Note: the PDK is modified. The flow below ran on IHP SG13G2 with a modified .lib file, in which the cells' delays, pin capacitances and power were randomly rescaled. The results are therefore not those of the original IHP SG13G2. The other PDK files (.lef, .gds, wire RC) are unchanged.

===== src/rtl/multi_cycle_controller_pkg.sv =====
// Shared definitions for the multi-cycle MIPS controller: state codes,
// opcode/funct values, datapath select encodings and ALU control codes.
package multi_cycle_controller_pkg;

   typedef enum logic [3:0] {
      ST_FETCH    = 4'd0,
      ST_DECODE   = 4'd1,
      ST_EXEC_R   = 4'd2,
      ST_EXEC_I   = 4'd3,
      ST_WB_ALU   = 4'd4,
      ST_MEM_ADDR = 4'd5,
      ST_MEM_RD   = 4'd6,
      ST_MEM_WR   = 4'd7,
      ST_WB_MEM   = 4'd8,
      ST_BRANCH   = 4'd9,
      ST_JUMP     = 4'd10,
      ST_JR       = 4'd11,
      ST_HALT     = 4'd12
   } state_t;

   localparam logic [5:0] OPC_RTYPE = 6'h00;
   localparam logic [5:0] OPC_J     = 6'h02;
   localparam logic [5:0] OPC_JAL   = 6'h03;
   localparam logic [5:0] OPC_BEQ   = 6'h04;
   localparam logic [5:0] OPC_BNE   = 6'h05;
   localparam logic [5:0] OPC_ADDIU = 6'h09;
   localparam logic [5:0] OPC_ORI   = 6'h0d;
   localparam logic [5:0] OPC_LUI   = 6'h0f;
   localparam logic [5:0] OPC_LW    = 6'h23;
   localparam logic [5:0] OPC_SW    = 6'h2b;

   localparam logic [5:0] FUNCT_JR      = 6'h08;
   localparam logic [5:0] FUNCT_SYSCALL = 6'h0c;
   localparam logic [5:0] FUNCT_ADDU    = 6'h21;
   localparam logic [5:0] FUNCT_SUBU    = 6'h23;
   localparam logic [5:0] FUNCT_SLT     = 6'h2a;

   localparam logic [1:0] PCSRC_PC4  = 2'd0;
   localparam logic [1:0] PCSRC_BR   = 2'd1;
   localparam logic [1:0] PCSRC_JUMP = 2'd2;
   localparam logic [1:0] PCSRC_RS   = 2'd3;

   localparam logic [1:0] WB_ALUOUT = 2'd0;
   localparam logic [1:0] WB_MDR    = 2'd1;
   localparam logic [1:0] WB_PC     = 2'd2;
   localparam logic [1:0] WB_UPPER  = 2'd3;

   localparam logic [1:0] DST_RT = 2'd0;
   localparam logic [1:0] DST_RD = 2'd1;
   localparam logic [1:0] DST_RA = 2'd2;

   localparam logic       ALUA_PC = 1'b0;
   localparam logic       ALUA_RS = 1'b1;

   localparam logic [1:0] ALUB_RT   = 2'd0;
   localparam logic [1:0] ALUB_FOUR = 2'd1;
   localparam logic [1:0] ALUB_IMM  = 2'd2;
   localparam logic [1:0] ALUB_BR   = 2'd3;

   localparam logic [3:0] ALU_CTRL_AND  = 4'b0000;
   localparam logic [3:0] ALU_CTRL_OR   = 4'b0001;
   localparam logic [3:0] ALU_CTRL_ADD  = 4'b0010;
   localparam logic [3:0] ALU_CTRL_SUB  = 4'b0110;
   localparam logic [3:0] ALU_CTRL_SLT  = 4'b0111;
   localparam logic [3:0] ALU_CTRL_PASS = 4'b1000;

   // Strobes and selects decoded from state; zeroed as a group in reset.
   typedef struct packed {
      logic       pc_write;
      logic [1:0] pc_src;
      logic       ir_write;
      logic       iord;
      logic       mem_req;
      logic       mem_we;
      logic       reg_write;
      logic [1:0] reg_dst_sel;
      logic [1:0] wb_sel;
      logic       alu_src_a;
      logic [1:0] alu_src_b;
      logic       illegal;
   } ctrl_t;

   function automatic logic is_mem_state(input state_t s);
      return (s == ST_FETCH) || (s == ST_MEM_RD) || (s == ST_MEM_WR);
   endfunction

endpackage


===== src/rtl/multi_cycle_controller_alu_op_decode.sv =====
// ALU operation decode: {state, opcode, funct} -> alu_control and
// immediate zero-extend select. Purely combinational.
module alu_op_decode
   import multi_cycle_controller_pkg::*;
(
   input  logic [3:0] state_i,
   input  logic [5:0] opcode_i,
   input  logic [5:0] funct_i,
   output logic [3:0] alu_control_o,
   output logic       use_zero_extend_o
);

   always_comb begin
      alu_control_o     = ALU_CTRL_ADD;
      use_zero_extend_o = 1'b0;
      case (state_i)
         ST_EXEC_R: begin
            if (funct_i == FUNCT_SUBU) begin
               alu_control_o = ALU_CTRL_SUB;
            end else if (funct_i == FUNCT_SLT) begin
               alu_control_o = ALU_CTRL_SLT;
            end
         end
         ST_EXEC_I: begin
            if (opcode_i == OPC_ORI) begin
               alu_control_o     = ALU_CTRL_OR;
               use_zero_extend_o = 1'b1;
            end else if (opcode_i == OPC_LUI) begin
               alu_control_o = ALU_CTRL_PASS;
            end
         end
         ST_BRANCH: alu_control_o = ALU_CTRL_SUB;
         ST_HALT:   alu_control_o = ALU_CTRL_AND;
         default:   alu_control_o = ALU_CTRL_ADD;
      endcase
   end

endmodule


===== src/rtl/multi_cycle_controller.sv =====
// Multi-cycle MIPS control FSM sharing one memory port (req/ready).
// Ports: clk/rst, opcode/funct/alu_zero/mem_ready in; datapath strobes,
// selects, alu_control, halt/mem_error/illegal flags, retired_count out.
module multi_cycle_controller
   import multi_cycle_controller_pkg::*;
#(
   parameter int MEM_HANDSHAKE = 1,
   parameter int MEM_TIMEOUT   = 15,
   parameter int CNT_W         = 32
) (
   input  logic             clk,
   input  logic             rst,
   input  logic [5:0]       opcode,
   input  logic [5:0]       funct,
   input  logic             alu_zero,
   input  logic             mem_ready,
   output logic             pc_write,
   output logic [1:0]       pc_src,
   output logic             ir_write,
   output logic             iord,
   output logic             mem_req,
   output logic             mem_we,
   output logic             reg_write,
   output logic [1:0]       reg_dst_sel,
   output logic [1:0]       wb_sel,
   output logic             alu_src_a,
   output logic [1:0]       alu_src_b,
   output logic             use_zero_extend,
   output logic [3:0]       alu_control,
   output logic             halt,
   output logic             mem_error,
   output logic             illegal,
   output logic [CNT_W-1:0] retired_count
);

   localparam logic [7:0] TMO = 8'(MEM_TIMEOUT);

   state_t           state_q, state_d;
   logic [7:0]       wait_q, wait_d;
   logic [CNT_W-1:0] cnt_q, cnt_d;
   logic             halt_q, halt_d;
   logic             err_q, err_d;

   logic  ready;
   logic  op_r, r_alu, r_jr, r_sys;
   logic  op_imm, op_mem, op_br, op_jmp;
   ctrl_t c;
   logic [3:0] alu_ctrl_w;
   logic       zext_w;

   // Without handshake every access completes in its first cycle.
   assign ready = (MEM_HANDSHAKE != 0) ? mem_ready : 1'b1;

   assign op_r   = (opcode == OPC_RTYPE);
   assign r_alu  = op_r && ((funct == FUNCT_ADDU) ||
                            (funct == FUNCT_SUBU) ||
                            (funct == FUNCT_SLT));
   assign r_jr   = op_r && (funct == FUNCT_JR);
   assign r_sys  = op_r && (funct == FUNCT_SYSCALL);
   assign op_imm = (opcode == OPC_ORI) || (opcode == OPC_ADDIU) ||
                   (opcode == OPC_LUI);
   assign op_mem = (opcode == OPC_LW) || (opcode == OPC_SW);
   assign op_br  = (opcode == OPC_BEQ) || (opcode == OPC_BNE);
   assign op_jmp = (opcode == OPC_J) || (opcode == OPC_JAL);

   always_ff @(posedge clk or posedge rst) begin
      if (rst) begin
         state_q <= ST_FETCH;
         wait_q  <= '0;
         cnt_q   <= '0;
         halt_q  <= 1'b0;
         err_q   <= 1'b0;
      end else begin
         state_q <= state_d;
         wait_q  <= wait_d;
         cnt_q   <= cnt_d;
         halt_q  <= halt_d;
         err_q   <= err_d;
      end
   end

   always_comb begin
      state_d = state_q;
      wait_d  = wait_q;
      cnt_d   = cnt_q;
      halt_d  = halt_q;
      err_d   = err_q;

      unique case (state_q)
         ST_FETCH: begin
            if (ready) state_d = ST_DECODE;
         end
         ST_DECODE: begin
            if (r_alu) begin
               state_d = ST_EXEC_R;
            end else if (r_jr) begin
               state_d = ST_JR;
            end else if (r_sys) begin
               state_d = ST_HALT;
               halt_d  = 1'b1;
            end else if (op_imm) begin
               state_d = ST_EXEC_I;
            end else if (op_mem) begin
               state_d = ST_MEM_ADDR;
            end else if (op_br) begin
               state_d = ST_BRANCH;
            end else if (op_jmp) begin
               state_d = ST_JUMP;
            end else begin
               state_d = ST_FETCH;
            end
         end
         ST_EXEC_R, ST_EXEC_I: state_d = ST_WB_ALU;
         ST_MEM_ADDR: begin
            state_d = (opcode == OPC_LW) ? ST_MEM_RD : ST_MEM_WR;
         end
         ST_MEM_RD: begin
            if (ready) state_d = ST_WB_MEM;
         end
         ST_MEM_WR: begin
            if (ready) state_d = ST_FETCH;
         end
         ST_WB_ALU, ST_WB_MEM, ST_BRANCH, ST_JUMP, ST_JR: begin
            state_d = ST_FETCH;
         end
         ST_HALT: state_d = ST_HALT;
         default: state_d = ST_FETCH;
      endcase

      // Watchdog: counts stalled cycles of the current access.
      if (is_mem_state(state_q) && !ready) begin
         wait_d = wait_q + 8'd1;
         if (wait_d == TMO) begin
            state_d = ST_HALT;
            err_d   = 1'b1;
         end
      end

      if ((state_d != state_q) && is_mem_state(state_d)) begin
         wait_d = '0;
      end

      // DECODE -> FETCH is the illegal path and does not retire.
      if ((state_d == ST_FETCH) && (state_q != ST_FETCH) &&
          (state_q != ST_DECODE)) begin
         cnt_d = cnt_q + CNT_W'(1);
      end
   end

   always_comb begin
      c = '0;
      unique case (state_q)
         ST_FETCH: begin
            c.mem_req   = 1'b1;
            c.iord      = 1'b0;
            c.alu_src_a = ALUA_PC;
            c.alu_src_b = ALUB_FOUR;
            if (ready) begin
               c.ir_write = 1'b1;
               c.pc_write = 1'b1;
               c.pc_src   = PCSRC_PC4;
            end
         end
         ST_DECODE: begin
            c.alu_src_a = ALUA_PC;
            c.alu_src_b = ALUB_BR;
            c.illegal   = !(r_alu || r_jr || r_sys || op_imm ||
                            op_mem || op_br || op_jmp);
         end
         ST_EXEC_R: begin
            c.alu_src_a = ALUA_RS;
            c.alu_src_b = ALUB_RT;
         end
         ST_EXEC_I, ST_MEM_ADDR: begin
            c.alu_src_a = ALUA_RS;
            c.alu_src_b = ALUB_IMM;
         end
         ST_WB_ALU: begin
            c.reg_write   = 1'b1;
            c.reg_dst_sel = op_r ? DST_RD : DST_RT;
            c.wb_sel      = (opcode == OPC_LUI) ? WB_UPPER : WB_ALUOUT;
         end
         ST_MEM_RD: begin
            c.mem_req = 1'b1;
            c.iord    = 1'b1;
         end
         ST_MEM_WR: begin
            c.mem_req = 1'b1;
            c.mem_we  = 1'b1;
            c.iord    = 1'b1;
         end
         ST_WB_MEM: begin
            c.reg_write   = 1'b1;
            c.reg_dst_sel = DST_RT;
            c.wb_sel      = WB_MDR;
         end
         ST_BRANCH: begin
            c.alu_src_a = ALUA_RS;
            c.alu_src_b = ALUB_RT;
            c.pc_src    = PCSRC_BR;
            c.pc_write  = (opcode == OPC_BEQ) ? alu_zero : ~alu_zero;
         end
         ST_JUMP: begin
            c.pc_write = 1'b1;
            c.pc_src   = PCSRC_JUMP;
            if (opcode == OPC_JAL) begin
               c.reg_write   = 1'b1;
               c.reg_dst_sel = DST_RA;
               c.wb_sel      = WB_PC;
            end
         end
         ST_JR: begin
            c.pc_write = 1'b1;
            c.pc_src   = PCSRC_RS;
         end
         ST_HALT: c = '0;
         default: c = '0;
      endcase
      // Reset kills any in-flight access without waiting for a clock.
      if (rst) c = '0;
   end

   alu_op_decode u_alu_op_decode (
      .state_i           (state_q),
      .opcode_i          (opcode),
      .funct_i           (funct),
      .alu_control_o     (alu_ctrl_w),
      .use_zero_extend_o (zext_w)
   );

   assign pc_write        = c.pc_write;
   assign pc_src          = c.pc_src;
   assign ir_write        = c.ir_write;
   assign iord            = c.iord;
   assign mem_req         = c.mem_req;
   assign mem_we          = c.mem_we;
   assign reg_write       = c.reg_write;
   assign reg_dst_sel     = c.reg_dst_sel;
   assign wb_sel          = c.wb_sel;
   assign alu_src_a       = c.alu_src_a;
   assign alu_src_b       = c.alu_src_b;
   assign illegal         = c.illegal;
   assign alu_control     = rst ? 4'd0 : alu_ctrl_w;
   assign use_zero_extend = rst ? 1'b0 : zext_w;
   assign halt            = halt_q;
   assign mem_error       = err_q;
   assign retired_count   = cnt_q;

endmodule


===== config.mk =====
export PLATFORM = ihp-sg13g2
export DESIGN_NAME = multi_cycle_controller
export DESIGN_NICKNAME = d
export VERILOG_FILES = /design/src/rtl/multi_cycle_controller_pkg.sv /design/src/rtl/multi_cycle_controller_alu_op_decode.sv /design/src/rtl/multi_cycle_controller.sv
export SDC_FILE = /design/constraint.sdc
export NUM_CORES = 1
export LEC_CHECK = 0
export ABC_AREA = 1
export BUFFER_PORTS_ARGS = -buffer_cell sg13g2_buf_2
export CORE_MARGIN = 22
export CORE_UTILIZATION = 30
export CTS_CLUSTER_DIAMETER = 50
export CTS_CLUSTER_SIZE = 7
export DETAILED_ROUTE_END_ITERATION = 16
export LIB_FILES = /design/modified/sg13g2_stdcell_typ_1p20V_25C.lib
export PLACE_DENSITY = 0.56
export SYNTH_ARGS = -nofsm -noshare
export SYNTH_HDL_FRONTEND = slang
export SYNTH_HIERARCHICAL = 1
export SYNTH_SLANG_ARGS = --single-unit

===== constraint.sdc =====
create_clock -name clk -period 2.05 [get_ports clk]
set_input_delay 0.5125 -clock clk [delete_from_list [all_inputs] [get_ports clk]]
set_output_delay 0.5125 -clock clk [all_outputs]
set_load 0.01 [all_outputs]

===== ihp-sg13g2_excerpts/config.mk =====
# Some lines of ihp-sg13g2/config.mk
# The design's config.mk overrides what is set with ?=.
export DONT_USE_CELLS += \
sg13g2_lgcp_1 \
sg13g2_sighold \
sg13g2_slgcp_1 \
sg13g2_dfrbp_2
export MIN_ROUTING_LAYER    ?= Metal2
export MAX_ROUTING_LAYER    ?= Metal5

===== ihp-sg13g2_excerpts/tech.lef =====
# Some lines of ihp-sg13g2/lef/sg13g2_tech.lef
LAYER Metal1
  TYPE ROUTING ;
  DIRECTION HORIZONTAL ;
  PITCH 0.42 ;
  WIDTH 0.16 ;
END Metal1
LAYER Metal2
  TYPE ROUTING ;
  DIRECTION VERTICAL ;
  PITCH 0.48 ;
  WIDTH 0.20 ;
END Metal2
LAYER Metal3
  TYPE ROUTING ;
  DIRECTION HORIZONTAL ;
  PITCH 0.42 ;
  WIDTH 0.20 ;
END Metal3
LAYER Metal4
  TYPE ROUTING ;
  DIRECTION VERTICAL ;
  PITCH 0.48 ;
  WIDTH 0.20 ;
END Metal4
LAYER Metal5
  TYPE ROUTING ;
  DIRECTION HORIZONTAL ;
  PITCH 0.42 ;
  WIDTH 0.20 ;
END Metal5
# Some lines of ihp-sg13g2/lef/sg13g2_stdcell.lef
SITE CoreSite
  CLASS CORE ;
  SIZE 0.48 BY 3.78 ;
END CoreSite

===== ihp-sg13g2_excerpts/setRC.tcl =====
# Some lines of ihp-sg13g2/setRC.tcl
# kohm/um and pF/um, for estimates until the routed wires are extracted.
set_layer_rc -layer Metal2 -resistance 2.53519E-03 -capacitance 1.69121E-04
set_layer_rc -layer Metal3 -resistance 1.54329E-03 -capacitance 1.82832E-04
set_layer_rc -layer Metal4 -resistance 6.31424E-04 -capacitance 1.66454E-04
set_layer_rc -layer Metal5 -resistance 6.84051E-04 -capacitance 8.57431E-05
set_wire_rc -signal -resistance 2.07259E-03 -capacitance 1.73072E-04
set_wire_rc -clock -resistance 2.48603E-03 -capacitance 1.44812E-04

===== ihp-sg13g2_excerpts/modified/cells.lib =====
/* modified .lib (not the original values) */
/* An excerpt, not the whole library; the values are the modified ones that the flow read. It holds,
   for a selection of cell families, the type with the most instances after synthesis of run 1. It
   also covers part of the worst setup path after layout of run 1. Delay tables are given for some
   arcs of that path, cut to the rows and columns near its slews and loads. Where several tables fit
   an arc's edges, the slowest sets its delay; tables that set no delay on this path are left out.
   The other tables are samples, cut to their first index points. Other cells, attributes and tables
   are omitted. */
/* /design/modified/sg13g2_stdcell_typ_1p20V_25C.lib (modified) */
library (sg13g2_stdcell_typ_1p20V_25C) {
  delay_model : table_lookup;
  capacitive_load_unit (1,pf);
  leakage_power_unit : "1pW";
  time_unit : "1ns";
  voltage_unit : "1V";
  input_threshold_pct_fall : 50;
  input_threshold_pct_rise : 50;
  nom_voltage : 1.2;
  output_threshold_pct_fall : 50;
  output_threshold_pct_rise : 50;
  slew_lower_threshold_pct_fall : 20;
  slew_lower_threshold_pct_rise : 20;
  slew_upper_threshold_pct_fall : 80;
  slew_upper_threshold_pct_rise : 80;
  power_lut_template (POWER_7x7ds1) {
    variable_1 : input_transition_time;
    variable_2 : total_output_net_capacitance;
  }
  lu_table_template (TIMING_DELAY_7x7ds1) {
    variable_1 : input_net_transition;
    variable_2 : total_output_net_capacitance;
  }
  power_lut_template (passive_POWER_7x1ds1) {
    variable_1 : input_transition_time;
  }
  cell (sg13g2_a21oi_1) {
    area : 9.072;
    cell_leakage_power : 106.464;
    pin (Y) {
      direction : "output";
      function : "!((A1*A2)+B1)";
      max_capacitance : 0.3;
    }
    pin (A1) {
      direction : "input";
      capacitance : 0.00340573;
    }
    pin (A2) {
      direction : "input";
      capacitance : 0.00344592;
    }
    pin (B1) {
      direction : "input";
      capacitance : 0.00325247;
    }
  }
  cell (sg13g2_a221oi_1) {
    area : 14.5152;
    pin (Y) {
      direction : "output";
      function : "!((A1*A2)+(B1*B2)+C1)";
      max_capacitance : 0.3;
      timing () {
        related_pin : "B1";
        timing_sense : negative_unate;
        timing_type : combinational;
        when : "(A1 * !A2 * B2 * !C1)";
        cell_fall (TIMING_DELAY_7x7ds1) {
          index_1 ("0.0966, 0.174");
          index_2 ("0.001, 0.0234, 0.039");
          values ( \
            "0.0648776, 0.153608, 0.208105", \
            "0.0817403, 0.184985, 0.242301" \
          );
        }
      }
    }
    pin (A1) {
      direction : "input";
      capacitance : 0.0033522;
    }
    pin (A2) {
      direction : "input";
      capacitance : 0.00339279;
    }
    pin (B1) {
      direction : "input";
      capacitance : 0.00330472;
    }
    pin (B2) {
      direction : "input";
      capacitance : 0.00341327;
    }
    pin (C1) {
      direction : "input";
      capacitance : 0.00322717;
    }
  }
  cell (sg13g2_and2_1) {
    area : 9.072;
    cell_leakage_power : 129.353;
    pin (X) {
      direction : "output";
      function : "(A*B)";
      max_capacitance : 0.3;
      timing () {
        related_pin : "A";
        timing_sense : positive_unate;
        timing_type : combinational;
        cell_rise (TIMING_DELAY_7x7ds1) {
          index_1 ("0.0186, 0.0966, 0.174");
          index_2 ("0.001, 0.0234, 0.039");
          values ( \
            "0.0609937, 0.124275, 0.164482", \
            "0.0906082, 0.154785, 0.194922", \
            "0.110042, 0.174979, 0.215324" \
          );
        }
      }
    }
    pin (A) {
      direction : "input";
      capacitance : 0.0019832;
    }
    pin (B) {
      direction : "input";
      capacitance : 0.00197817;
    }
  }
  cell (sg13g2_buf_1) {
    area : 7.2576;
    cell_leakage_power : 114.73;
    pin (X) {
      direction : "output";
      function : "A";
      max_capacitance : 0.3;
      timing () {
        related_pin : "A";
        timing_sense : positive_unate;
        timing_type : combinational;
        cell_rise (TIMING_DELAY_7x7ds1) {
          index_1 ("0.174, 0.3294");
          index_2 ("0.001, 0.0234");
          values ( \
            "0.144265, 0.237383", \
            "0.184742, 0.281759" \
          );
        }
      }
    }
    pin (A) {
      direction : "input";
      capacitance : 0.00224076;
    }
  }
  cell (sg13g2_dfrbpq_1) {
    area : 48.9888;
    cell_leakage_power : 357.361;
    pin (Q) {
      direction : "output";
      function : "IQ";
      max_capacitance : 0.3;
    }
    pin (CLK) {
      direction : "input";
      capacitance : 0.00293586;
      internal_power () {
        rise_power (passive_POWER_7x1ds1) {
          index_1 ("0.0186, 0.0966, 0.174");
          values ( \
            "0.0196633, 0.0189757, 0.0190227" \
          );
        }
      }
    }
    pin (D) {
      direction : "input";
      capacitance : 0.0015048;
    }
    pin (RESET_B) {
      direction : "input";
      capacitance : 0.00539186;
    }
    ff (IQ,IQN) {
      clear : "RESET_B'";
      clocked_on : "CLK";
      next_state : "D";
    }
  }
  cell (sg13g2_dfrbpq_2) {
    area : 50.8032;
    pin (Q) {
      direction : "output";
      function : "IQ";
      max_capacitance : 0.6;
      timing () {
        related_pin : "CLK";
        timing_sense : non_unate;
        timing_type : rising_edge;
        cell_fall (TIMING_DELAY_7x7ds1) {
          index_1 ("0.0186, 0.0966");
          index_2 ("0.001, 0.0468");
          values ( \
            "0.210163, 0.288753", \
            "0.25751, 0.336009" \
          );
        }
      }
    }
    pin (CLK) {
      direction : "input";
      capacitance : 0.0029458;
    }
    pin (D) {
      direction : "input";
      capacitance : 0.00150868;
    }
    pin (RESET_B) {
      direction : "input";
      capacitance : 0.00543856;
    }
    ff (IQ,IQN) {
      clear : "RESET_B'";
      clocked_on : "CLK";
      next_state : "D";
    }
  }
  cell (sg13g2_inv_1) {
    area : 5.4432;
    cell_leakage_power : 66.7834;
    pin (Y) {
      direction : "output";
      function : "!(A)";
      max_capacitance : 0.3;
      timing () {
        related_pin : "A";
        timing_sense : negative_unate;
        timing_type : combinational;
        cell_rise (TIMING_DELAY_7x7ds1) {
          index_1 ("0.0186, 0.0966");
          index_2 ("0.001, 0.0234");
          values ( \
            "0.0185082, 0.0764072", \
            "0.0358501, 0.114641" \
          );
        }
      }
      internal_power () {
        related_pin : "A";
        rise_power (POWER_7x7ds1) {
          index_1 ("0.0186, 0.0966, 0.174");
          index_2 ("0.001, 0.0234, 0.039");
          values ( \
            "0.0019587, 0.00251876, 0.00251106", \
            "0.00195812, 0.002207, 0.00230589", \
            "0.00219481, 0.00213514, 0.00219488" \
          );
        }
      }
    }
    pin (A) {
      direction : "input";
      capacitance : 0.00255203;
    }
  }
  cell (sg13g2_nand2_1) {
    area : 7.2576;
    cell_leakage_power : 65.8089;
    pin (Y) {
      direction : "output";
      function : "!(A*B)";
      max_capacitance : 0.3;
      timing () {
        related_pin : "A";
        timing_sense : negative_unate;
        timing_type : combinational;
        cell_fall (TIMING_DELAY_7x7ds1) {
          index_1 ("0.0186, 0.0966, 0.174");
          index_2 ("0.001, 0.0234, 0.039");
          values ( \
            "0.0470329, 0.193662, 0.293097", \
            "0.0825727, 0.258334, 0.359076", \
            "0.102605, 0.313869, 0.421496" \
          );
        }
      }
    }
    pin (A) {
      direction : "input";
      capacitance : 0.00300137;
    }
    pin (B) {
      direction : "input";
      capacitance : 0.00309724;
    }
  }
  cell (sg13g2_nor2_1) {
    area : 7.2576;
    cell_leakage_power : 96.1913;
    pin (Y) {
      direction : "output";
      function : "!(A+B)";
      max_capacitance : 0.3;
      internal_power () {
        related_pin : "B";
        rise_power (POWER_7x7ds1) {
          index_1 ("0.0186, 0.0966");
          index_2 ("0.001, 0.0234");
          values ( \
            "0.00291996, 0.00346611", \
            "0.00281092, 0.003135" \
          );
        }
      }
    }
    pin (A) {
      direction : "input";
      capacitance : 0.00228051;
    }
    pin (B) {
      direction : "input";
      capacitance : 0.00218929;
    }
  }
  cell (sg13g2_nor3_1) {
    area : 9.072;
    pin (Y) {
      direction : "output";
      function : "!(A+B+C)";
      max_capacitance : 0.3;
      timing () {
        related_pin : "B";
        timing_sense : negative_unate;
        timing_type : combinational;
        cell_rise (TIMING_DELAY_7x7ds1) {
          index_1 ("0.0966, 0.174");
          index_2 ("0.001, 0.0234");
          values ( \
            "0.14183, 0.439374", \
            "0.165262, 0.477946" \
          );
        }
      }
    }
    pin (A) {
      direction : "input";
      capacitance : 0.00225823;
    }
    pin (B) {
      direction : "input";
      capacitance : 0.00226669;
    }
    pin (C) {
      direction : "input";
      capacitance : 0.00217407;
    }
  }
  cell (sg13g2_o21ai_1) {
    area : 9.072;
    cell_leakage_power : 92.4472;
    pin (Y) {
      direction : "output";
      function : "!((A1+A2)*B1)";
      max_capacitance : 0.3;
      timing () {
        related_pin : "A1";
        timing_sense : negative_unate;
        timing_type : combinational;
        cell_rise (TIMING_DELAY_7x7ds1) {
          index_1 ("0.0186, 0.0966, 0.174");
          index_2 ("0.001, 0.0234");
          values ( \
            "0.0668415, 0.223627", \
            "0.0953483, 0.256032", \
            "0.113884, 0.283765" \
          );
        }
      }
    }
    pin (A1) {
      direction : "input";
      capacitance : 0.00316926;
    }
    pin (A2) {
      direction : "input";
      capacitance : 0.00314016;
    }
    pin (B1) {
      direction : "input";
      capacitance : 0.00301705;
    }
  }
  cell (sg13g2_xnor2_1) {
    area : 14.5152;
    cell_leakage_power : 161.657;
    pin (Y) {
      direction : "output";
      function : "!(A^B)";
      max_capacitance : 0.3;
      timing () {
        related_pin : "A";
        timing_sense : non_unate;
        timing_type : combinational;
        cell_rise (TIMING_DELAY_7x7ds1) {
          index_1 ("0.0186, 0.0966, 0.174");
          index_2 ("0.001, 0.0234, 0.039");
          values ( \
            "0.0527642, 0.180823, 0.268057", \
            "0.0794797, 0.212026, 0.299613", \
            "0.0960758, 0.238976, 0.32732" \
          );
        }
      }
    }
    pin (A) {
      direction : "input";
      capacitance : 0.00635262;
    }
    pin (B) {
      direction : "input";
      capacitance : 0.00574979;
    }
  }
}

The following results are with the modified .lib, not the original.
# ---- Yosys cells after proc, flatten, opt, wreduce, memory -nomap -nowiden
# Index checks and enable logic that the tools add are counted.
dict set report word_totals {
  regBits 46
  input_bits 16
  out_inout_bits 55
  word_cells 116
}
dict set report op_classes {
  n_addsub 2
  eq_ne 31
  mux 38
  n_bitwise 3
  n_reduce_logical 37
}
# cell count
set ops {}
lappend ops {{two-way mux 4 bit} 17}
lappend ops {{adder 32 x 1 -> 32 bit (second input constant)} 1}
lappend ops {{== test 6 x 4 -> 1 bit (second input constant)} 5}
lappend ops {{== test 6 bit (second input constant)} 5}
lappend ops {{case mux 4 bit (7 select lines)} 1}
lappend ops {{== test 4 x 3 -> 1 bit (second input constant)} 6}
lappend ops {{case mux 3 bit (4 select lines)} 2}
lappend ops {{== test 4 bit (second input constant)} 5}
lappend ops {{logical OR 1 bit} 17}
lappend ops {{two-way mux 16 bit} 1}
lappend ops {{two-way mux 8 bit} 2}
lappend ops {{case mux 4 bit (4 select lines)} 1}
lappend ops {{case mux 5 bit (3 select lines)} 1}
lappend ops {{== test 6 x 2 -> 1 bit (second input constant)} 2}
lappend ops {{== test 6 x 3 -> 1 bit (second input constant)} 2}
lappend ops {{two-way mux 1 bit} 9}
lappend ops {{adder 8 x 1 -> 8 bit (second input constant)} 1}
lappend ops {{== test 4 x 2 -> 1 bit (second input constant)} 2}
lappend ops {{== test 8 x 4 -> 1 bit (second input constant)} 1}
lappend ops {{logical NOT 4 bit} 2}
lappend ops {{OR reduction 2 bit} 4}
lappend ops {{logical AND 1 bit} 7}
lappend ops {{logical NOT 6 bit} 1}
lappend ops {{two-way mux 5 bit} 1}
lappend ops {{12 further kinds} 15}

# ---- Longest topological paths before layout
# Gate-level depths: netlist of run 1.
dict set report logic_depth {
  depth_word 17
  ltp_mapped 18
  mapped_depth_nobuf 17
}

# ---- Cells and area by module
# Netlist of run 1, hierarchy kept.
# module instances cells_per_inst area_per_inst_um2 seq_area_each_um2
set by_module_without_submodules {}
lappend by_module_without_submodules {multi_cycle_controller 1 374 5120.1 2253.5}
lappend by_module_without_submodules {alu_op_decode 1 32 264.9 0.0}

# ---- Worst setup path after synthesis of run 1
# No wires, ideal clock.
dict set report synth_path {
  path_kind {input to output}
  start {input rst}
  end {output alu_control[0]}
  t_arrival_ns 1.602
  required_time_ns 1.537
  setup_slack_ns -0.064
  stages 3
  n_path_buf 1
  cell_sequence {buf_1 > inv_1 > and2_1}
}
dict set report synth_via {
  elab_chain_len 1
}
# item line
set synth_lines {}
lappend synth_lines {{start: declaration} multi_cycle_controller.sv:12} ;# input logic rst,
lappend synth_lines {{two-way mux 4 bit} multi_cycle_controller.sv:243} ;# assign alu_control = rst ? 4'd0 : alu_ctrl_w;
lappend synth_lines {{end: declaration} multi_cycle_controller.sv:29} ;# output logic [3:0] alu_control,
# No other way between the ends.

# ---- Worst setup path after layout of run 1
dict set report layout_path {
  start {register state_q[1]}
  end {output pc_write}
}
dict set report layout_via {
  elab_chain_len 3
  word_cells_on_any_way 6
  cone_classes {eq/ne: 3; mux: 2; reduce/logical: 1}
}
# item line
set layout_lines {}
lappend layout_lines {{start: declaration} multi_cycle_controller.sv:38} ;# state_t state_q, state_d;
lappend layout_lines {{start signal: assignment} multi_cycle_controller.sv:74} ;# state_q <= state_d;
lappend layout_lines {{== test 4 bit or logical NOT 4 bit (tied branches)} multi_cycle_controller.sv:152} ;# unique case (state_q)
lappend layout_lines {{case mux 3 bit (4 select lines) *} multi_cycle_controller.sv:152}
lappend layout_lines {{two-way mux 16 bit *} multi_cycle_controller.sv:220} ;# if (rst) c = '0;
lappend layout_lines {{end: declaration} multi_cycle_controller.sv:17} ;# output logic pc_write,
# Every way passes the cells marked *; elsewhere a longest branch is shown, timed or not.

# ---- Use of the excerpt's cells after synthesis of run 1
# lib_cell count total_area_um2
set synth_cell_usage {}
lappend synth_cell_usage {inv_1 91 495.3}
lappend synth_cell_usage {nor2_1 54 391.9}
lappend synth_cell_usage {dfrbpq_1 46 2253.5}
lappend synth_cell_usage {and2_1 35 317.5}
lappend synth_cell_usage {a21oi_1 33 299.4}
lappend synth_cell_usage {nor3_1 24 217.7}
lappend synth_cell_usage {nand2_1 23 166.9}
lappend synth_cell_usage {xnor2_1 20 290.3}
lappend synth_cell_usage {o21ai_1 8 72.6}
lappend synth_cell_usage {buf_1 2 14.5}
lappend synth_cell_usage {a221oi_1 1 14.5}
lappend synth_cell_usage {{other types (18)} 69 850.8}
lappend synth_cell_usage {{all cells} 406 5385.0}

# ---- Cell delays on the worst setup path of the routed design of run 1
# With extracted wires. A load is pins plus wire; the timer also models wire resistance, so a delay can differ from the table's value at that load.
dict set report layout_path_start {
  path_kind {register to output}
  launch_clk_at_ns 0.3396
}
# lib_cell pins edges input_wire_delay_ns in_slew_ns fanout output_load_pF cell_delay_ns
set layout_arcs {}
lappend layout_arcs {dfrbpq_2 CLK->Q rise->fall 0.0000 0.0667 7 0.0375 0.3014}
lappend layout_arcs {nor2_1 A->Y fall->rise 0.0008 0.0883 3 0.0142 0.2123}
lappend layout_arcs {buf_1 A->X rise->rise 0.0001 0.1983 2 0.0082 0.1809}
lappend layout_arcs {nand2_1 A->Y rise->fall 0.0000 0.0661 2 0.0082 0.1218}
lappend layout_arcs {nor3_1 B->Y fall->rise 0.0000 0.0995 1 0.0047 0.1921}
lappend layout_arcs {a221oi_1 B1->Y rise->fall 0.0000 0.1498 1 0.0033 0.0867}
lappend layout_arcs {inv_1 A->Y fall->rise 0.0000 0.0682 1 0.0033 0.0370}
lappend layout_arcs {buf_2 A->X rise->rise 0.0000 0.0282 1 0.0154 0.1149}
dict set report layout_capture {
  t_arrival_ns 1.5880
  required_time_ns 1.5375
  setup_slack_ns -0.0504
}

The following results are with the modified .lib, not the original.
==> results of run 1 <==
-- path summary, 6_finish.rpt --
check	depth (start not counted)	from	end	slack (ns)
max	7	state_q[1]	pc_write	-0.05
min	2	retired_count[31]	retired_count[31]	0.37
max reg2reg	15	state_q[2]	retired_count[13]	-0.01
min reg2reg	2	retired_count[31]	retired_count[31]	0.37
max in group asynchronous	5	rst	retired_count[26]	0.67
min in group asynchronous	4	rst	retired_count[12]	0.89
-- through the flow --
step                      area (um2)  setup WS (ns)
after floorplan                 5387        0.02228
after global placement          6436        -0.2590
after detailed placement        6436        -0.3000
after CTS                       6731       -0.08729
after global routing            6936        -0.2013
final                           6936       -0.05045
-- state kept, by name (all words and copies together) (netlist names) --
signal	cells
state_q	4
wait_q	8
mem_error	1
halt	1
retired_count	32
-- critical path, stage by stage (launching register included) --
cell	delay, ns
sg13g2_dfrbpq_2	0.30
sg13g2_nor2_1	0.21
sg13g2_buf_1	0.18
sg13g2_nand2_1	0.12
sg13g2_nor3_1	0.19
sg13g2_a221oi_1	0.09
sg13g2_inv_1	0.04
sg13g2_buf_2	0.11
-- power by group through the flow --
stage	Combinational [mW]	Sequential, mW	Clock [mW]
3_3_place_gp	0.989	2.48	0
5_1_grt	1.31	2.46	0.563
2_1_floorplan	0.541	2.49	0
4_1_cts	1.12	2.45	0.531
6_report	1.21	2.45	0.516
3_5_place_dp	1.00	2.48	0
-- cell type report --
cell class	count	area share, %
inverter	92	7.429
timing repair buffer	151	18.57
multi-input combinational	263	39.26
clock buffer	11	2.145
sequential	46	32.59
-- metal layers --
metal   global-route usage (%)  part of all wire [%]
Metal3                   7.901                    43
Metal5                       0                     0
Metal2                   12.70                    56
Metal4                       0                   1.8
-- layout by cell type, fill, tap and decap left out, drive strengths merged --
master and instances:
buf 162, inv 92, nor2 61, dfrbpq 46, and2 35, a21oi 35, nand2 27, nor3 26
xnor2 20, and3 19, o21ai 8, xor2 8, a22oi 5, and4 5, nor4 5, nand3 3
nand4 2, nor2b 2, nand2b 1, a221oi 1
-- cell families (layout without fill, tap and decap cells) --
| kind of cell | Yosys count | in the layout | share of synthesized area, % |
|---|---|---|---|
| flip-flops | 46 | 46 | 41.85 |
| AO/OA/AOI/OAI | 49 | 49 | 8.723 |
| buffers and inverters | 97 | 254 | 10.48 |
| XOR/XNOR | 28 | 28 | 7.547 |
| AND/OR/NAND/NOR | 186 | 186 | 31.40 |
-- timing repair --
item	4_1_cts	5_1_grt
setup endpoints to repair	15	52
resized for setup	21	32
setup buffers	7	12
hold endpoints to repair	0	0
pin swaps	8	11
==> impl_metrics.prom, run 1 <==
# TYPE chip_impl_metric gauge
chip_impl_metric{name="power_frac_clock",unit="%"} 12.3
chip_impl_info{name="timing.critical_path.from_type",value="flop"} 1
chip_impl_metric{name="viasPerCell",unit=""} 5.176
chip_impl_metric{name="maxCapViolCount",unit=""} 0
chip_impl_metric{name="antenna_violations_before_repair",unit=""} 0
chip_impl_metric{name="yosys_warnings",unit=""} 4
chip_impl_metric{name="fin_nets",unit=""} 579
chip_impl_metric{name="final-seq-area",unit="um2"} 2261
chip_impl_metric{name="maximum_clock_rate",unit="GHz"} 0.4761
chip_impl_metric{name="synthesis.instances",unit=""} 406
chip_impl_metric{name="drv_fanout",unit=""} 0
chip_impl_metric{name="vdd.ir_drop.worst",unit="uV"} 4175
chip_impl_metric{name="worst_slew_margin_rel",unit="%"} 86.50
chip_impl_metric{name="total_power",unit="mW"} 4.181
chip_impl_info{name="postSynth.topFlopCell",value="sg13g2_dfrbpq_1"} 1
chip_impl_metric{name="ant_nets",unit=""} 0
chip_impl_metric{name="multiInputGateArea",unit="um2"} 2723
chip_impl_metric{name="path_clk_slew",unit="ns"} 0.07
chip_impl_metric{name="tritoncts_num_sinks",unit=""} 46
chip_impl_metric{name="ys_types",unit=""} 29
chip_impl_info{name="synth_largest_area_cell",value="sg13g2_dfrbpq_1"} 1
chip_impl_metric{name="initial_core_util",unit="%"} 30.50
chip_impl_metric{name="grt-ovfl-total",unit=""} 0
chip_impl_metric{name="syn2layout_area_growth",unit="%"} 28.81
chip_impl_metric{name="postSynthRegisterBits",unit=""} 46
chip_impl_metric{name="combPwrFrac",unit="%"} 29.0
chip_impl_metric{name="final-max-slew-violation-count",unit=""} 0
chip_impl_info{name="netlist_top_cells_count",value="91 x sg13g2_inv_1, 54 x sg13g2_nor2_1, 46 x sg13g2_dfrbpq_1"} 1
chip_impl_metric{name="p_switching",unit="mW"} 0.8035
chip_impl_metric{name="internal_power",unit="mW"} 3.377
chip_impl_metric{name="route.layer.metal2.wl",unit="mm"} 6.571
chip_impl_metric{name="synth.yosys.seq_area_share",unit="%"} 41.85
chip_impl_metric{name="timing.final.setup_violations",unit=""} 10
chip_impl_info{name="timing.critical_path.to_type",value="output port"} 1
chip_impl_metric{name="die_y",unit="um"} 178.0
chip_impl_metric{name="final_cells",unit=""} 563
chip_impl_metric{name="timing.critical_path.arrival",unit="ns"} 1.59
chip_impl_info{name="failed_checks",value="negative setup slack"} 1
chip_impl_metric{name="post_synth_instance_area",unit="um2"} 5385
chip_impl_metric{name="clock_tree.buffer_depth",unit=""} 2
chip_impl_metric{name="timing_worst_slew_pin_value",unit="ns"} 0.3384
chip_impl_metric{name="remaining_drc_errors",unit=""} 0
chip_impl_metric{name="floorplan.die_area",unit="um2"} 31680
chip_impl_metric{name="dp_hpwl",unit="mm"} 9.356
chip_impl_metric{name="initial_drc_count",unit=""} 156
chip_impl_metric{name="required",unit="ns"} 1.54
chip_impl_metric{name="post-route-period-util",unit="%"} 102.5
chip_impl_info{name="cts_root_buf",value="sg13g2_buf_4"} 1
chip_impl_metric{name="hold-worst-slack",unit="ns"} 0.3657
chip_impl_metric{name="grt_usage",unit="%"} 5.009
chip_impl_metric{name="cts_buffers",unit=""} 9
chip_impl_info{name="run_status",value="complete, but fails checks"} 1
chip_impl_metric{name="routabilityCongestion",unit=""} 0.5189
chip_impl_info{name="setup.worst_path.class",value="flop to output port"} 1
chip_impl_metric{name="insertedDiodeCount",unit=""} 0
chip_impl_info{name="hold_path_class",value="flop to flop"} 1
chip_impl_metric{name="synth.net_count",unit=""} 422
chip_impl_metric{name="drt_wl_total",unit="mm"} 11.83
chip_impl_metric{name="period_minus_slack",unit="ns"} 2.100
chip_impl_metric{name="drtPass1Iterations",unit=""} 4
chip_impl_metric{name="post-place-cells",unit=""} 533
chip_impl_metric{name="crit_path_max_fanout",unit=""} 7
chip_impl_metric{name="boundaryPins",unit=""} 71
chip_impl_metric{name="grt_start_max_net_pins",unit=""} 9
chip_impl_metric{name="power.leakage",unit="nW"} 820.1
chip_impl_metric{name="final_core_util",unit="%"} 39.29
chip_impl_metric{name="power.switching_fraction",unit="%"} 19.22
chip_impl_metric{name="rows",unit=""} 35
chip_impl_metric{name="final.fill_count",unit=""} 1169
chip_impl_metric{name="num_vias",unit=""} 2914
chip_impl_metric{name="total_negative_slack",unit="ns"} -0.2794
chip_impl_metric{name="clock-skew-final",unit="ns"} 0.005772
chip_impl_info{name="yosys.cell_count.top_type",value="sg13g2_inv_1"} 1
chip_impl_info{name="tritoncts",value="done"} 1
chip_impl_metric{name="powerDensity",unit="nW/um2"} 602.7
chip_impl_metric{name="routed_wire_length_per_instance",unit="um"} 21.02
chip_impl_metric{name="route.metal3.wl",unit="mm"} 5.049
chip_impl_metric{name="p_seq_share",unit="%"} 58.7
chip_impl_metric{name="clk_latency",unit="ns"} 0.34
chip_impl_metric{name="core",unit="um2"} 17650
chip_impl_info{name="rsz0062_at_grt",value="true"} 1
chip_impl_metric{name="cts_htree_levels",unit=""} 3
chip_impl_metric{name="metal4_wire_length",unit="um"} 213
chip_impl_metric{name="synthDominantCellAreaShare",unit="%"} 41.85
chip_impl_metric{name="grt_first_pass_wirelength",unit="mm"} 18.17
chip_impl_metric{name="fin_worst_setup_slack",unit="ns"} -0.05045
chip_impl_metric{name="post_synth.cell_area_avg",unit="um2"} 13.26
chip_impl_metric{name="nWellTaps",unit=""} 0
chip_impl_info{name="synth_top_cells_by_area",value="sg13g2_dfrbpq_1 42%, sg13g2_inv_1 9.2%, sg13g2_nor2_1 7.3%, sg13g2_and2_1 5.9%, sg13g2_a21oi_1 5.6%"} 1
chip_impl_metric{name="fp.dieW",unit="um"} 178.0
chip_impl_metric{name="grt_pass1_vias",unit=""} 2959
chip_impl_metric{name="cts-hold-fix-buffers",unit=""} 0
chip_impl_metric{name="finalHoldViolations",unit=""} 0
chip_impl_metric{name="numPortBuffers",unit=""} 70
chip_impl_metric{name="drive_gt1_share",unit="%"} 27.53
(Power assumes the default switching activity.)
==> run 2: changes to the inputs <==
BUFFER_PORTS_ARGS = not set   (was -buffer_cell sg13g2_buf_2)
CORE_UTILIZATION = 57   (was 30)
DONT_BUFFER_PORTS = 1   (was not set)
PLACE_DENSITY = 0.83   (was 0.56)
The following results are with the modified .lib, not the original.
==> run 2 against run 1 <==
Compared with the run above: the flow still finishes with violations (negative setup slack); sequential share of layout area increased by 3.6 points; core utilization increased by 29 points; worst hold slack got worse by 0.014 ns; global-route usage increased by 2.3 points; clock-buffer cell count unchanged; die area decreased by 37%; largest cell class unchanged; non-clock buffer count decreased by 89; worst setup slack got worse by 0.060 ns; final cell count decreased by 16%; first-iteration DRC count increased by 35%.
==> impl_metrics.prom, run 2 (same netlist as run 1, synthesis figures left out) <==
# TYPE chip_impl_metric gauge
chip_impl_metric{name="powerDensity",unit="nW/um2"} 645.0
chip_impl_metric{name="period_minus_slack",unit="ns"} 2.161
chip_impl_metric{name="cts-hold-fix-buffers",unit=""} 0
chip_impl_metric{name="vdd.ir_drop.worst",unit="uV"} 4813
chip_impl_metric{name="final_cells",unit=""} 474
chip_impl_metric{name="routed_wire_length_per_instance",unit="um"} 23.42
chip_impl_metric{name="max_ffs_per_register",unit=""} 32
chip_impl_info{name="cts_root_buf",value="sg13g2_buf_4"} 1
chip_impl_metric{name="timing_worst_slew_pin_value",unit="ns"} 0.4414
chip_impl_metric{name="post-route-period-util",unit="%"} 105.4
chip_impl_metric{name="fp.dieW",unit="um"} 141.2
chip_impl_metric{name="grt_pass1_vias",unit=""} 2624
chip_impl_metric{name="timing.critical_path.arrival",unit="ns"} 2.36
chip_impl_metric{name="required",unit="ns"} 2.25
chip_impl_metric{name="antenna_violations_before_repair",unit=""} 0
chip_impl_metric{name="drtPass1Iterations",unit=""} 4
chip_impl_metric{name="finalHoldViolations",unit=""} 0
chip_impl_info{name="setup.worst_path.class",value="flop to flop"} 1
chip_impl_metric{name="hold-worst-slack",unit="ns"} 0.3521
chip_impl_metric{name="insertedDiodeCount",unit=""} 0
chip_impl_metric{name="die_y",unit="um"} 141.2
chip_impl_metric{name="numPortBuffers",unit=""} 0
chip_impl_info{name="layout_commonest_cell",value="sg13g2_inv_1"} 1
chip_impl_metric{name="rows",unit=""} 25
chip_impl_metric{name="maximum_clock_rate",unit="GHz"} 0.4628
chip_impl_metric{name="grt-ovfl-total",unit=""} 0
chip_impl_metric{name="nWellTaps",unit=""} 0
chip_impl_info{name="run_status",value="complete, but fails checks"} 1
chip_impl_metric{name="worst_slew_margin_rel",unit="%"} 82.40
chip_impl_metric{name="drv_fanout",unit=""} 0
chip_impl_metric{name="power.leakage",unit="nW"} 238.6
chip_impl_info{name="timing.critical_path.to_type",value="flop"} 1
chip_impl_metric{name="clock-skew-final",unit="ns"} 0.007590
chip_impl_metric{name="num_vias",unit=""} 2812
chip_impl_info{name="hold_path_class",value="input port to async pin"} 1
chip_impl_metric{name="remaining_drc_errors",unit=""} 0
chip_impl_metric{name="total_power",unit="mW"} 4.024
chip_impl_metric{name="placement.setup.worst_slack",unit="ns"} -0.1225
chip_impl_info{name="rsz0062_at_grt",value="true"} 1
chip_impl_metric{name="cts_htree_levels",unit=""} 3
chip_impl_metric{name="grt_usage",unit="%"} 7.307
chip_impl_metric{name="clk_latency",unit="ns"} 0.34
chip_impl_metric{name="routabilityCongestion",unit=""} 0.5317
chip_impl_info{name="cp_cell_sequence",value="nor2_2 > buf_2 > nand2_2 > a21oi_2 > and2_1 > o21ai_1 > nor2_2 > nand2_2 > a21oi_2 > and3_2 > nand2_2 > nor2_2 > buf_1 > xnor2_1 > inv_1"} 1
chip_impl_metric{name="boundaryPins",unit=""} 71
chip_impl_metric{name="fin_worst_setup_slack",unit="ns"} -0.1109
chip_impl_metric{name="grt_start_max_net_pins",unit=""} 12
chip_impl_metric{name="final-max-slew-violation-count",unit=""} 0
chip_impl_metric{name="syn2layout_area_growth",unit="%"} 15.87
chip_impl_metric{name="final.fill_count",unit=""} 456
chip_impl_metric{name="drive_gt1_share",unit="%"} 20.89
chip_impl_info{name="tritoncts",value="done"} 1
chip_impl_metric{name="initial_core_util",unit="%"} 58.77
chip_impl_metric{name="cts_buffers",unit=""} 9
chip_impl_info{name="most-common-layout-cells",value="84 x sg13g2_inv_1, 48 x sg13g2_buf_1, 43 x sg13g2_dfrbpq_1, 41 x sg13g2_nor2_1, 33 x sg13g2_and2_1"} 1
chip_impl_metric{name="fin_nets",unit=""} 490
chip_impl_metric{name="drt_wl_total",unit="mm"} 11.10
chip_impl_info{name="timing.critical_path.from_type",value="flop"} 1
chip_impl_metric{name="maxCapViolCount",unit=""} 0
chip_impl_metric{name="ant_nets",unit=""} 0
chip_impl_metric{name="core",unit="um2"} 9163
chip_impl_metric{name="viasPerCell",unit=""} 5.932
chip_impl_metric{name="dp_hpwl",unit="mm"} 8.471
chip_impl_metric{name="floorplan.die_area",unit="um2"} 19940
chip_impl_metric{name="crit_path_max_fanout",unit=""} 4
chip_impl_metric{name="post-place-cells",unit=""} 435
chip_impl_metric{name="tritoncts_num_sinks",unit=""} 46
chip_impl_metric{name="grt_first_pass_wirelength",unit="mm"} 16.44
chip_impl_info{name="slowest_stage",value="sg13g2_dfrbpq_2"} 1
chip_impl_metric{name="path_clk_slew",unit="ns"} 0.07
chip_impl_metric{name="clock_tree.buffer_depth",unit=""} 2
chip_impl_metric{name="critical_path.max_stage_delay",unit="ns"} 0.27
chip_impl_info{name="failed_checks",value="negative setup slack"} 1
chip_impl_metric{name="initial_drc_count",unit=""} 210
chip_impl_metric{name="timing.final.setup_violations",unit=""} 17
chip_impl_metric{name="total_negative_slack",unit="ns"} -0.7557
## run 2: final cells by class
class                      count  area [um2]  area share, %
sequential                    46        2259          36.20
timing repair buffer          62       533.4          8.549
multi-input combinational    263        2783          44.61
clock buffer                  11       148.8          2.384
inverter                      92       515.3          8.258
## run 2: where the power goes
group	internal, mW	switching (mW)
registers	2.38	0.0798
clock network	0.318	0.193
logic	0.537	0.511
total	3.24	0.784
## run 2: path summary, 6_finish.rpt
path	start	endpoint	slack (ns)	cells after the start
min in group clk	halt	halt	0.41	2
worst max register to register	state_q[2]	retired_count[12]	-0.11	15
worst min-delay path	rst	mem_error	0.35	1
worst max-delay path	state_q[2]	retired_count[12]	-0.11	15
worst min register to register	halt	halt	0.41	2
max in group asynchronous	rst	retired_count[24]	0.92	3
## run 2: critical path, delay by kind of cell (launching register included)
kind / cells / cell delay, ns
flip-flops: 1 / 0.27
AND/OR/NAND/NOR: 8 / 1.08
XOR/XNOR: 1 / 0.09
buffers and inverters: 3 / 0.33
AO/OA/AOI/OAI: 3 / 0.26
## run 2: per-layer routing
layer / GRT usage (%) / vias to the layer above / routed length (um)
Metal1: - / 1446 / -
Metal2: 19.75 / 1269 / 6165
Metal3: 10.64 / 97 / 4440
Metal4: 0 / 0 / 498
Metal5: 0 / - / 0
## run 2: per-stage QoR
step | utilization [%] | area (um2)
floorplan | - | 5387
global placement | 60.89 | 5579
detailed placement | 60.89 | 5579
CTS | 63.80 | 5846
global route | 68.10 | 6240
finish | 68.10 | 6240
## run 2: what timing repair did
action,CTS,global route
endpoints found under the setup margin,16,40
setup buffers,3,25
resized for setup,19,51
gates cloned,0,0
pin swaps,2,18
==> run 3: changes to the inputs <==
CTS_CLUSTER_DIAMETER = not set   (was 50)
GPL_TIMING_DRIVEN = 0   (was not set)
The following results are with the modified .lib, not the original.
==> run 3 against run 2 <==
Compared with the run above: the run still ends with negative setup slack unresolved; combinational power is 33% higher; final cell count is 3.0% higher; non-clock buffer count is 14 higher; flip-flop and latch count stayed put; critical path depth is 1 higher; die area stayed put; core utilization is 2.5 points higher; register-to-register slack worse by 0.08 ns; sequential share of layout area is 1.2 points lower; clock-buffer cell count stayed put; via count is 4.7% higher.
==> impl_metrics.prom, run 3 (same netlist as run 1, synthesis figures left out) <==
# TYPE chip_impl_metric gauge
chip_impl_info{name="run_status",value="complete, but fails checks"} 1
chip_impl_info{name="failed_checks",value="negative setup slack"} 1
chip_impl_info{name="cp_cell_sequence",value="nor2_2 > nand2_2 > a21oi_2 > buf_8 > and2_1 > o21ai_1 > nor2_2 > nand2_2 > a21oi_2 > and3_2 > buf_8 > buf_16 > buf_1 > nand2_2 > xor2_1 > inv_1"} 1
chip_impl_metric{name="dpl_cell_area",unit="um2"} 5481
chip_impl_info{name="hold_path_class",value="flop to flop"} 1
chip_impl_metric{name="total_negative_slack",unit="ns"} -3.433
chip_impl_metric{name="powerDensity",unit="nW/um2"} 681.8
chip_impl_metric{name="num_vias",unit=""} 2943
chip_impl_metric{name="worst_slew_margin_rel",unit="%"} 85.00
chip_impl_metric{name="routed_wire_length_per_instance",unit="um"} 25.27
chip_impl_metric{name="fin_worst_setup_slack",unit="ns"} -0.1936
chip_impl_info{name="critical_path.top_delay_family",value="simple AND/OR/NAND/NOR gates"} 1
chip_impl_metric{name="hold-worst-slack",unit="ns"} 0.3946
chip_impl_metric{name="grt-ovfl-total",unit=""} 0
chip_impl_metric{name="timing.final.setup_violations",unit=""} 41
chip_impl_metric{name="critical_path.n_buffers_inverters",unit=""} 5
chip_impl_metric{name="required",unit="ns"} 2.25
chip_impl_metric{name="boundaryPins",unit=""} 71
chip_impl_metric{name="tritoncts_num_sinks",unit=""} 46
chip_impl_metric{name="fp.dieW",unit="um"} 141.2
chip_impl_metric{name="die_y",unit="um"} 141.2
chip_impl_metric{name="clk_latency",unit="ns"} 0.34
chip_impl_metric{name="total_power",unit="mW"} 4.407
chip_impl_info{name="timing.critical_path.from_type",value="flop"} 1
chip_impl_metric{name="critical_path.max_stage_delay",unit="ns"} 0.30
chip_impl_info{name="setup.worst_path.class",value="flop to flop"} 1
chip_impl_metric{name="power.leakage",unit="nW"} 237.8
chip_impl_info{name="timing.critical_path.to_type",value="flop"} 1
chip_impl_metric{name="grt_start_max_net_pins",unit=""} 9
chip_impl_metric{name="syn2layout_area_growth",unit="%"} 20.05
chip_impl_metric{name="ant_nets",unit=""} 0
chip_impl_metric{name="maxCapViolCount",unit=""} 0
chip_impl_info{name="slowest_stage",value="sg13g2_dfrbpq_2"} 1
chip_impl_metric{name="timing_worst_slew_pin_value",unit="ns"} 0.3762
chip_impl_metric{name="max_ffs_per_register",unit=""} 32
chip_impl_metric{name="drive_gt1_share",unit="%"} 22.13
chip_impl_metric{name="routabilityCongestion",unit=""} 0.5427
chip_impl_info{name="critical_path.most_common_cell",value="sg13g2_nand2_2"} 1
chip_impl_metric{name="cts_buffers",unit=""} 9
chip_impl_metric{name="cts_htree_levels",unit=""} 3
chip_impl_metric{name="grt_first_pass_wirelength",unit="mm"} 17.78
chip_impl_metric{name="remaining_drc_errors",unit=""} 0
chip_impl_metric{name="grt_usage",unit="%"} 7.942
chip_impl_metric{name="finalHoldViolations",unit=""} 0
chip_impl_metric{name="grt_pass1_vias",unit=""} 2700
chip_impl_metric{name="floorplan.die_area",unit="um2"} 19940
chip_impl_metric{name="rows",unit=""} 25
chip_impl_metric{name="crit_path_max_fanout",unit=""} 8
chip_impl_metric{name="drt_wl_total",unit="mm"} 12.33
chip_impl_metric{name="dp_hpwl",unit="mm"} 8.580
chip_impl_info{name="cts_root_buf",value="sg13g2_buf_4"} 1
chip_impl_metric{name="timing.critical_path.arrival",unit="ns"} 2.44
chip_impl_metric{name="path_clk_slew",unit="ns"} 0.07
chip_impl_metric{name="nWellTaps",unit=""} 0
chip_impl_metric{name="post-route-period-util",unit="%"} 109.4
chip_impl_metric{name="final-max-slew-violation-count",unit=""} 0
chip_impl_metric{name="antenna_violations_before_repair",unit=""} 0
chip_impl_metric{name="core",unit="um2"} 9163
chip_impl_metric{name="initial_core_util",unit="%"} 58.77
chip_impl_metric{name="vdd.ir_drop.worst",unit="uV"} 6179
chip_impl_info{name="tritoncts",value="done"} 1
chip_impl_metric{name="viasPerCell",unit=""} 6.031
chip_impl_info{name="layout_commonest_cell",value="sg13g2_inv_1"} 1
chip_impl_metric{name="fin_nets",unit=""} 504
chip_impl_metric{name="clock_tree.buffer_depth",unit=""} 2
chip_impl_metric{name="post-route-cell-area",unit="um2"} 6465
chip_impl_info{name="rsz0062_at_grt",value="true"} 1
chip_impl_metric{name="initial_drc_count",unit=""} 226
chip_impl_metric{name="numPortBuffers",unit=""} 0
chip_impl_metric{name="period_minus_slack",unit="ns"} 2.244
chip_impl_metric{name="maximum_clock_rate",unit="GHz"} 0.4457
chip_impl_metric{name="clock-skew-final",unit="ns"} 0.008821
chip_impl_metric{name="drv_fanout",unit=""} 0
chip_impl_info{name="most-common-layout-cells",value="86 x sg13g2_inv_1, 58 x sg13g2_buf_1, 40 x sg13g2_dfrbpq_1, 39 x sg13g2_nor2_1, 31 x sg13g2_and2_1"} 1
chip_impl_metric{name="insertedDiodeCount",unit=""} 0
chip_impl_metric{name="drtPass1Iterations",unit=""} 4
-- run 3: cell types whose count changed in the layout (fill, tap and decap cells not counted), moves of 3 or more --
cell,previous run,this run
sg13g2_buf_8,4,8
sg13g2_a21oi_2,6,9
sg13g2_dfrbpq_2,3,6
sg13g2_dfrbpq_1,43,40
sg13g2_buf_1,48,58
sg13g2_a21oi_1,29,26
-- run 3: timing repair --
action	CTS	global route
gates resized for setup	61	33
pin swaps	16	26
setup buffers	38	33
setup endpoints to repair	54	50
hold buffers	0	0
-- run 3: cell type report --
class	instances	area, um2
repair buffers	73	682.2
flip-flops and latches	46	2264
fillers	392	2698
plain buffers	3	54.43
clock buffers	11	148.8
inverters	92	511.7
multi-input cells	263	2803
-- run 3: path summary, 6_finish.rpt --
kind / cells after the start / slack (ns) / end / from
max in group asynchronous: 5 / 0.47 / retired_count[27] / rst
worst min register to register: 2 / 0.39 / halt / halt
min in group asynchronous: 3 / 0.74 / retired_count[25] / rst
worst max-delay path: 16 / -0.19 / retired_count[6] / state_q[2]
worst min-delay path: 2 / 0.39 / halt / halt
worst max register to register: 16 / -0.19 / retired_count[6] / state_q[2]
-- run 3: tightest hold or removal path, delay by kind of cell, from the launching register on --
| family | cells | cell delay [ns] |
|---|---|---|
| flops | 1 | 0.29 |
| compound gates | 1 | 0.05 |
| buf+inv | 1 | 0.02 |
-- run 3: per-stage QoR --
step	utilization (%)	worst slack, ns	instances
2_1_floorplan	-	0.02228	406
3_3_place_gp	58.79	-0.2614	406
3_5_place_dp	59.82	-0.8534	419
4_1_cts	66.81	-0.1653	460
5_1_grt	70.55	-0.3325	488
6_report	70.55	-0.1936	488
-- run 3: routing by layer --
metal | track usage (%) | wire, um
Metal2 | 22.58 | 6936
Metal3 | 10.73 | 4728
Metal4 | 0 | 668
Metal5 | 0 | 0
-- run 3: power breakdown --
| part | switching (mW) | total [mW] | internal, mW |
|---|---|---|---|
| clock | 0.203 | 0.522 | 0.319 |
| sequential | 0.0934 | 2.48 | 2.39 |
| combinational | 0.603 | 1.40 | 0.798 |
